--- config.mk ---
export PLATFORM = asap7
export DESIGN_NAME = nibble_serial_add32
export DESIGN_NICKNAME = d
export VERILOG_FILES = /design/src/rtl/nibble_serial_add32.sv
export SDC_FILE = /design/constraint.sdc
export NUM_CORES = 1
export LEC_CHECK = 0
export ABC_AREA = 0
export BUFFER_PORTS_ARGS = -buffer_cell BUFx3_ASAP7_75t_R
export CAP_MARGIN = 20
export CORE_MARGIN = 1
export CORE_UTILIZATION = 45
export CORNER = TC
export DETAILED_ROUTE_END_ITERATION = 7
export MAX_ROUTING_LAYER = M5
export PLACE_DENSITY = 0.67
export SETUP_SLACK_MARGIN = 20.0
export SLEW_MARGIN = 20
export SYNTH_ARGS = -nofsm -noshare
export SYNTH_HDL_FRONTEND = slang
export SYNTH_HIERARCHICAL = 1
export SYNTH_MINIMUM_KEEP_SIZE = 0
export SYNTH_SLANG_ARGS = --single-unit
--- constraint.sdc ---
# times in ps, capacitances in fF
create_clock -name clk -period 1090 [get_ports clk]
set_clock_uncertainty 20 [all_clocks]
set_input_delay 218 -clock clk [delete_from_list [all_inputs] [get_ports clk]]
set_output_delay 218 -clock clk [all_outputs]
set_load 3 [all_outputs]
--- src/rtl/nibble_serial_add32.sv ---
// Nibble-serial adder: a + b + ci through one 4-bit carry-lookahead slice,
// one nibble per clock, LSB first; registered sum, carry-out and overflow.

module cla4 (
  input  logic [3:0] a,
  input  logic [3:0] b,
  input  logic       ci,
  output logic [3:0] s,
  output logic       co
);
  logic [3:0] p, g;
  logic [4:0] c;

  always_comb begin
    p    = a ^ b;
    g    = a & b;
    c[0] = ci;
    c[1] = g[0] | (p[0] & ci);
    c[2] = g[1] | (p[1] & g[0]) | (p[1] & p[0] & ci);
    c[3] = g[2] | (p[2] & g[1]) | (p[2] & p[1] & g[0]) | (p[2] & p[1] & p[0] & ci);
    c[4] = g[3] | (p[3] & g[2]) | (p[3] & p[2] & g[1]) | (p[3] & p[2] & p[1] & g[0])
         | (p[3] & p[2] & p[1] & p[0] & ci);
    s    = p ^ c[3:0];
    co   = c[4];
  end
endmodule

module nibble_serial_add32 #(
  parameter int NIBBLES = 8
) (
  input  logic               clk,
  input  logic               reset,
  input  logic               start,
  input  logic [4*NIBBLES-1:0] a,
  input  logic [4*NIBBLES-1:0] b,
  input  logic               ci,
  output logic [4*NIBBLES-1:0] s,
  output logic               co,
  output logic               ov,
  output logic               busy,
  output logic               done
);
  localparam int W  = 4 * NIBBLES;
  localparam int CW = (NIBBLES > 1) ? $clog2(NIBBLES) : 1;

  typedef enum logic {IDLE, BUSY} state_t;

  state_t                    state, state_nxt;
  logic [W-1:0]              opa, opb;
  logic                      cy, sa, sb;
  logic [CW-1:0]             cnt;
  logic [NIBBLES-1:0][3:0]   res, res_nxt;
  logic [3:0]                nsum;
  logic                      nco;
  logic                      last;

  cla4 u_cla4 (
    .a  (opa[3:0]),
    .b  (opb[3:0]),
    .ci (cy),
    .s  (nsum),
    .co (nco)
  );

  assign last = (cnt == CW'(NIBBLES - 1));

  always_ff @(posedge clk) begin
    if (reset) state <= IDLE;
    else       state <= state_nxt;
  end

  always_comb begin
    state_nxt = state;
    case (state)
      IDLE:    if (start) state_nxt = BUSY;
      BUSY:    if (last)  state_nxt = IDLE;
      default: state_nxt = IDLE;
    endcase
  end

  always_comb begin
    busy = (state == BUSY);
  end

  // Result as it stands after this edge; on the last nibble it is the full sum.
  always_comb begin
    res_nxt      = res;
    res_nxt[cnt] = nsum;
  end

  always_ff @(posedge clk) begin
    if (reset) begin
      opa  <= '0;
      opb  <= '0;
      cy   <= 1'b0;
      sa   <= 1'b0;
      sb   <= 1'b0;
      cnt  <= '0;
      res  <= '0;
      s    <= '0;
      co   <= 1'b0;
      ov   <= 1'b0;
      done <= 1'b0;
    end else begin
      done <= 1'b0;
      if (state == IDLE) begin
        if (start) begin
          opa <= a;
          opb <= b;
          cy  <= ci;
          sa  <= a[W-1];
          sb  <= b[W-1];
          cnt <= '0;
          res <= '0;
        end
      end else begin
        res <= res_nxt;
        cy  <= nco;
        opa <= {4'b0, opa[W-1:4]};
        opb <= {4'b0, opb[W-1:4]};
        if (last) begin
          // Overflow uses the sign bits captured at start, not the shifted operands.
          s    <= res_nxt;
          co   <= nco;
          ov   <= (sa == sb) && (res_nxt[NIBBLES-1][3] != sa);
          done <= 1'b1;
          cnt  <= '0;
        end else begin
          cnt <= cnt + CW'(1);
        end
      end
    end
  end
endmodule

==> flow_metrics.tcl, run 1 <==
set metrics [dict create \
    ys_ff_latch 135 \
    dp_worst_setup_slack_ps 459 \
    routed_wl_um 1900 \
    grtUsageTotal_pct 10.9 \
    setup_viol 0 \
    ctsHoldBuffers 0 \
    power_frac_seq_pct 42.4 \
    die_y_um 16.6 \
    cts_setup_buffers 0 \
    cp_max_fo 45 \
    tightest_slew_ps 263 \
    drt_pass1_iterations 6 \
    cts_max_path_buffers 2 \
    p_sw_uw 92.4 \
    crit_chain "BUFx3, INVx1, NAND2x1, OA211x2, AOI211x1" \
    maxCapViolations 0 \
    swShare_pct 24.5 \
    synthArstFlopShare_pct 0 \
    crit_arrival_ps 608 \
    r2r_end "res[17]$_SDFFE_PP0P_" \
    dp_hpwl_um 1240 \
    slowest_stage "INVx1" \
    syn_area_per_cell_sq_um 0.139 \
    cts_tree "done" \
    core.rowCount 53 \
    clock_latency_ps 85 \
    vias_per_cell 7.47 \
    wire_per_inst_um 2.18 \
    fillers 1023 \
    crit_start "start" \
    design.die.area_sq_um 276 \
    fin_total_pwr_uw 377 \
    ir_drop_v 0.000987 \
    coreArea_sq_um 208 \
    pwr_density_cell_nw_per_um2 3430 \
    finalCritPeriodShare_pct 52.1 \
    worstSetupPathType "input pin to register" \
    drc 0 \
    crit_path_max_incr_delay_ps 125 \
    numClockSinks 135 \
    reg2reg_from "opa[0]$_SDFFE_PP0P_" \
    max_freq_ghz 1.76 \
    grt_max_degree 94 \
    finalHoldViolCount 0 \
    fin_util_pct 52.9 \
    p_int_uw 285 \
    cp_data_required_time_ps 1130 \
    syn_area_sq_um 96.0 \
    cts_resized 0 \
    grt_overflow 0 \
    synth_top_area_share_pct 41.0 \
    slew_violations 0 \
    finalSetupTns_ps 0 \
    drtIter0Drc 177 \
    period_needed_ps 568 \
    clk_pin_slew_ps 16 \
    area_growth_pct 14.6 \
    synth_fp_nets 761 \
    htree_levels 4 \
    place_area_sq_um 103 \
    p_leak_uw 0.0951 \
    cts_buffers 17 \
    nets 822 \
    holdCritPathClass "register to register" \
    seq_area_frac_synth_pct 41.0 \
    gp_congestion 0.564 \
    slew_headroom_pct 17.9 \
    yosysTopAreaCell "DFFHQNx1" \
    crit_path_start_kind "input pin" \
    combPwrFrac_pct 13.0 \
    rsz0062_at_grt "no" \
    num_io_pins 104 \
    synthTopCellsByArea "DFFHQNx1, AOI211x1, OA211x2" \
    grt_pass1_vias 6241 \
    power_frac_clock_pct 44.5 \
    r2r_slack_ps 663 \
    worst_slack_ps 522 \
    portBuffers 103 \
    ant_nets 0 \
    vias 6508 \
    synth.distinct_cells 33 \
    ys.warnings.count 33 \
    reg2reg_depth 7 \
    fin_area_sq_um 110 \
    diodes 0 \
    netlist_instances 691 \
    start_util_pct 46.2 \
    ys.flop_type "DFFHQNx1" \
    root_buffer "BUFx4" \
    grt_pass1_wl_um 3060 \
    critPathCapture "cnt[2]$_SDFFE_PP0P_" \
    die_w_um 16.6 \
    end_kind "register" \
    status "completed" \
    layout-drive-gt1-share_pct 36.5 \
]
logic make-up (layout without fill, tap and decap cells):
| kind of cell | Yosys count | count (layout) | share of synthesized area [%] |
|---|---|---|---|
| AO/OA/AOI/OAI | 246 | 246 | 33.5 |
| XOR/XNOR | 5 | 5 | 0.851 |
| adder cells (fa/ha/maj) | 5 | 5 | 0.836 |
| buffers and inverters | 144 | 218 | 8.90 |
| flip-flops | 135 | 135 | 41.0 |
| AND/OR/NAND/NOR | 156 | 156 | 14.9 |
worst min path at each step:
| stage | startpoint | end | slack, ps | cells after the start |
|---|---|---|---|---|
| after detailed placement | s[4]$_SDFFE_PP0P_ | s[4]$_SDFFE_PP0P_ | 32 | 1 |
| final | s[15]$_SDFFE_PP0P_ | s[15]$_SDFFE_PP0P_ | 32 | 1 |
| after global placement | s[15]$_SDFFE_PP0P_ | s[15]$_SDFFE_PP0P_ | 32 | 1 |
| after global routing | s[4]$_SDFFE_PP0P_ | s[4]$_SDFFE_PP0P_ | 34 | 1 |
| after floorplan | s[7]$_SDFFE_PP0P_ | s[7]$_SDFFE_PP0P_ | 30 | 1 |
| after CTS | s[15]$_SDFFE_PP0P_ | s[15]$_SDFFE_PP0P_ | 32 | 1 |
cell type report:
cell class / count / area [sq um] / share of cell area [%]
Multi-Input combinational cell: 412 / 48.0 / 43.7
Sequential cell: 135 / 39.4 / 35.8
Timing Repair Buffer: 111 / 10.2 / 9.25
Clock buffer: 26 / 5.50 / 5.00
Inverter: 75 / 3.32 / 3.02
Tap cell: 106 / 3.09 / 2.81
Clock inverter: 6 / 0.496 / 0.451
metrics by stage:
| stage | instances | hold slack (ps) |
|---|---|---|
| finish | 871 | 31.6 |
| floorplan | 691 | 30.2 |
| CTS | 869 | 32.1 |
| detailed placement | 837 | 31.8 |
| global route | 871 | 33.6 |
| global placement | 837 | 31.8 |
power by group through the flow:
stage          clock network, uW  registers (uW)  logic [uW]
6_report                     168             160        49.1
5_1_grt                      175             160        51.5
4_1_cts                      169             160        48.1
3_5_place_dp                   0             164        47.9
3_3_place_gp                   0             164        47.3
2_1_floorplan                  0             164        39.3
cell usage in the layout (no fill, tap or decap), drive strengths merged, types with 6 or more instances in the layout:
cell type  synthesis  layout
OAI22              9       9
INV               75      81
OAI21             10      10
AOI21             13      13
AND3              10      10
OR3               15      15
AND4              10      10
BUF               69     137
NAND2             75      75
AOI211            63      63
OA21              16      16
AO21              32      32
AND2              13      13
OR4               18      18
NOR2              10      10
DFFHQN           135     135
AO32               8       8
OA211             84      84
AO22               6       6
critical path, delay by kind of cell:
family          cells  cell delay (ps)
compound gates      2              100
buf+inv             2              172
simple gates        1              100
registers in the layout, indices dropped and copies added (netlist names):
signal,cells
done,1
co,1
s,32
opa,32
cy,1
sb,1
busy,1
sa,1
ov,1
opb,32
res,29
cnt,3
synthesized netlist by cell type, types with 3 or more instances:
master and count:
OA21x2 16, AOI211x1 63, MAJx2 3, AND4x1 10, AND3x1 10, AO32x1 8, AND2x2 13, OA211x2 84
OAI22x1 9, OAI21x1 10, AO21x1 26, AO21x2 6, OR3x1 15, NAND2x1 75, OR4x1 18, NOR2x1 10
AOI21x1 13, AO22x1 6, BUFx2 62, BUFx3 5, INVx1 74, XNOR2x2 3, DFFHQNx1 135, AO31x2 4
metal layers:
layer | global-route usage (%) | vias to the layer above | wire length (um)
M5 | 3.01 | 0 | 68
M6 | - | 0 | 0
M1 | - | 2573 | -
M2 | 19.6 | 3504 | 765
M3 | 16.0 | 354 | 916
M7 | - | - | 0
M4 | 2.46 | 77 | 145
No activity file was read; power rests on OpenSTA's default activity.
==> run 2, diff against run 1 <==
Settings changed: ABC_AREA 0 to 1.
Clock period 1090 ps to 540 ps, I/O delays scaled along.
==> run 2 against run 1 <==
Non-clock buffer count grew 2. Register-to-register slack got worse by 540 ps. Sequential cell count unchanged. Synthesized cell count up 9.0%. Sequential share of layout area down 0.21 points. Die area up 0.82%. Clock power increased by 90%. Largest cell class unchanged. Cell count grew 9.1%. Count of clock-buffer cells in the layout increased by 3. Combinational power is 65% higher. Power rose by 90%. Sequential power rose by 96%. Critical path type is now register to primary output.
==> flow_metrics.tcl, run 2 <==
set metrics [dict create \
    place_area_sq_um 105 \
    crit_path_max_incr_delay_ps 78 \
    drtIter0Drc 109 \
    area_growth_pct 14.3 \
    cp_num_cells 3 \
    crit_family "buffers and inverters" \
    ys.flop_type "DFFHQNx1" \
    crit_chain "INVx3, BUFx3, BUFx3" \
    maxCapViolations 0 \
    dp_worst_setup_slack_ps 112 \
    grt_overflow 0 \
    crit_arrival_ps 325 \
    cts_tree "done" \
    start_util_pct 45.4 \
    m3WireLength_um 853 \
    synth_common_cells "DFFHQNx1, INVx1, OAI21x1" \
    htree_levels 4 \
    diodes 0 \
    synth_top_area_share_pct 40.6 \
    clock_latency_ps 84 \
    die_w_um 16.7 \
    cp.buffers_inverters 3 \
    seq_area_sq_um 39.4 \
    holdCritPathClass "input pin to register" \
    pwr_density_cell_nw_per_um2 6470 \
    synthArstFlopShare_pct 0 \
    grt_max_degree 60 \
    finalHoldViolCount 0 \
    p_leak_uw 0.104 \
    wl_m2_um 761 \
    vias 6571 \
    cts_setup_buffers 0 \
    finalCritPeriodShare_pct 84.0 \
    root_buffer "BUFx4" \
    routed_wl_um 1830 \
    status "completed" \
    ctsHoldBuffers 0 \
    layout-drive-gt1-share_pct 32.3 \
    top_layer_used "M5" \
    end_kind "primary output" \
    slew_violations 0 \
    finalSetupTns_ps 0 \
    fin_area_sq_um 111 \
    yosysMostFrequentCell "DFFHQNx1" \
    synthTopCellsByArea "DFFHQNx1, OAI21x1, OA21x2" \
    clk_pin_slew_ps 16 \
    ys.warnings.count 33 \
    hold_slack_ps 25.8 \
    ir_drop_v 0.00208 \
    synth.distinct_cells 32 \
    nets 899 \
    cts_max_path_buffers 2 \
    die_y_um 16.7 \
    grtUsageTotal_pct 10.6 \
    tightest_slew_ps 215 \
    design.die.area_sq_um 278 \
    cp_common_cell "BUFx3" \
    cp_max_fo 35 \
    numClockSinks 135 \
    drt_pass1_iterations 4 \
    wire_per_inst_um 1.92 \
    portBuffers 103 \
    ys_ff_latch 135 \
    multi_input_area_sq_um 47.2 \
    dr_wl_m4_um 157 \
    dp_hpwl_um 1260 \
    seq_area_frac_synth_pct 40.6 \
    synth_fp_nets 823 \
    rsz0062_at_grt "no" \
    drc 0 \
    cts_resized 0 \
    worst_slack_ps 86.5 \
    num_io_pins 104 \
    whs_path_depth 2 \
    cp_data_required_time_ps 412 \
    worstSetupPathType "register to primary output" \
    fillers 1036 \
    grt_pass1_wl_um 2970 \
    grt_pass1_vias 6319 \
    reg2reg_depth 7 \
    vias_per_cell 6.92 \
    slew_headroom_pct 32.9 \
    slowest_stage "BUFx3" \
    reg_top3 "opa (32), opb (32), s (32)" \
    gp_congestion 0.600 \
    netlist_instances 753 \
    crit_path_start_kind "register" \
    syn_area_sq_um 96.9 \
    final_common_cell "DFFHQNx1" \
    yosysTopAreaCell "DFFHQNx1" \
    cts_buffers 17 \
    ant_nets 0 \
    setup_viol 0 \
    core.rowCount 54 \
    period_needed_ps 453 \
    syn_area_per_cell_sq_um 0.129 \
    max_freq_ghz 2.21 \
    coreArea_sq_um 213 \
    most-common-layout-cells "DFFHQNx1, BUFx3, INVx1, OAI21x1, OA21x2" \
]
## run 2: changes by cell type after synthesis, sizes merged, moves of 45 or more
cell,before,now
OA211,84,0
AO22,6,62
INV,75,120
OA21,16,79
AND3,10,59
OAI21,10,81
AOI211,63,1
NAND2,75,13
## run 2: final cells by class
type	instances	share of cell area, %
timing repair buffer	113	8.93
clock inverter	3	0.224
multi-input combinational	442	42.6
sequential	135	35.6
inverter	120	4.91
clock buffer	29	4.85
tap	108	2.85
## run 2: per-layer routing
metal | GRT usage (%) | up-vias
M4 | 3.07 | 60
M1 | - | 2662
M3 | 15.5 | 308
M7 | - | -
M5 | 2.21 | 0
M2 | 19.2 | 3541
M6 | - | 0
## run 2: worst reg2reg max path: stages, from the launching register on
cell and delay, ps:
DFFHQNx1 50, INVx1 17, FAx1 48, FAx1 167, INVx1 41, NOR2x1 27
OAI21x1 21, AOI21x1 12
## run 2: logic make-up after synthesis
logic type	Yosys count	share of synthesized area (%)
buffers and inverters	176	10.6
DFF	135	40.6
and+or+nand+nor	176	16.4
xor gates and xnor gates	3	0.512
AOI/OAI and AO/OA	261	31.4
adders and majority gates	2	0.421
## run 2: final timing paths
path                            start                   end  slack [ps]
hold / removal                  b[28]  opb[28]$_SDFFE_PP0P_          26
setup / recovery      busy$_SDFF_PP0_                  busy          87
setup reg to reg  opb[0]$_SDFFE_PP0P_  res[13]$_SDFFE_PP0P_         126
hold reg to reg     s[2]$_SDFFE_PP0P_     s[2]$_SDFFE_PP0P_          31
## run 2: per-stage QoR
stage / cells / utilization (%) / total power (uW)
6_report: 950 / 51.9 / 716
3_5_place_dp: 918 / 49.2 / 404
3_3_place_gp: 918 / 49.2 / 404
5_1_grt: 950 / 51.9 / 733
4_1_cts: 950 / 51.9 / 719
2_1_floorplan: 753 / - / 388
## run 2: power breakdown
group	internal [uW]	switching (uW)
clock	203	117
combinational	35.3	45.7
sequential	310	3.78
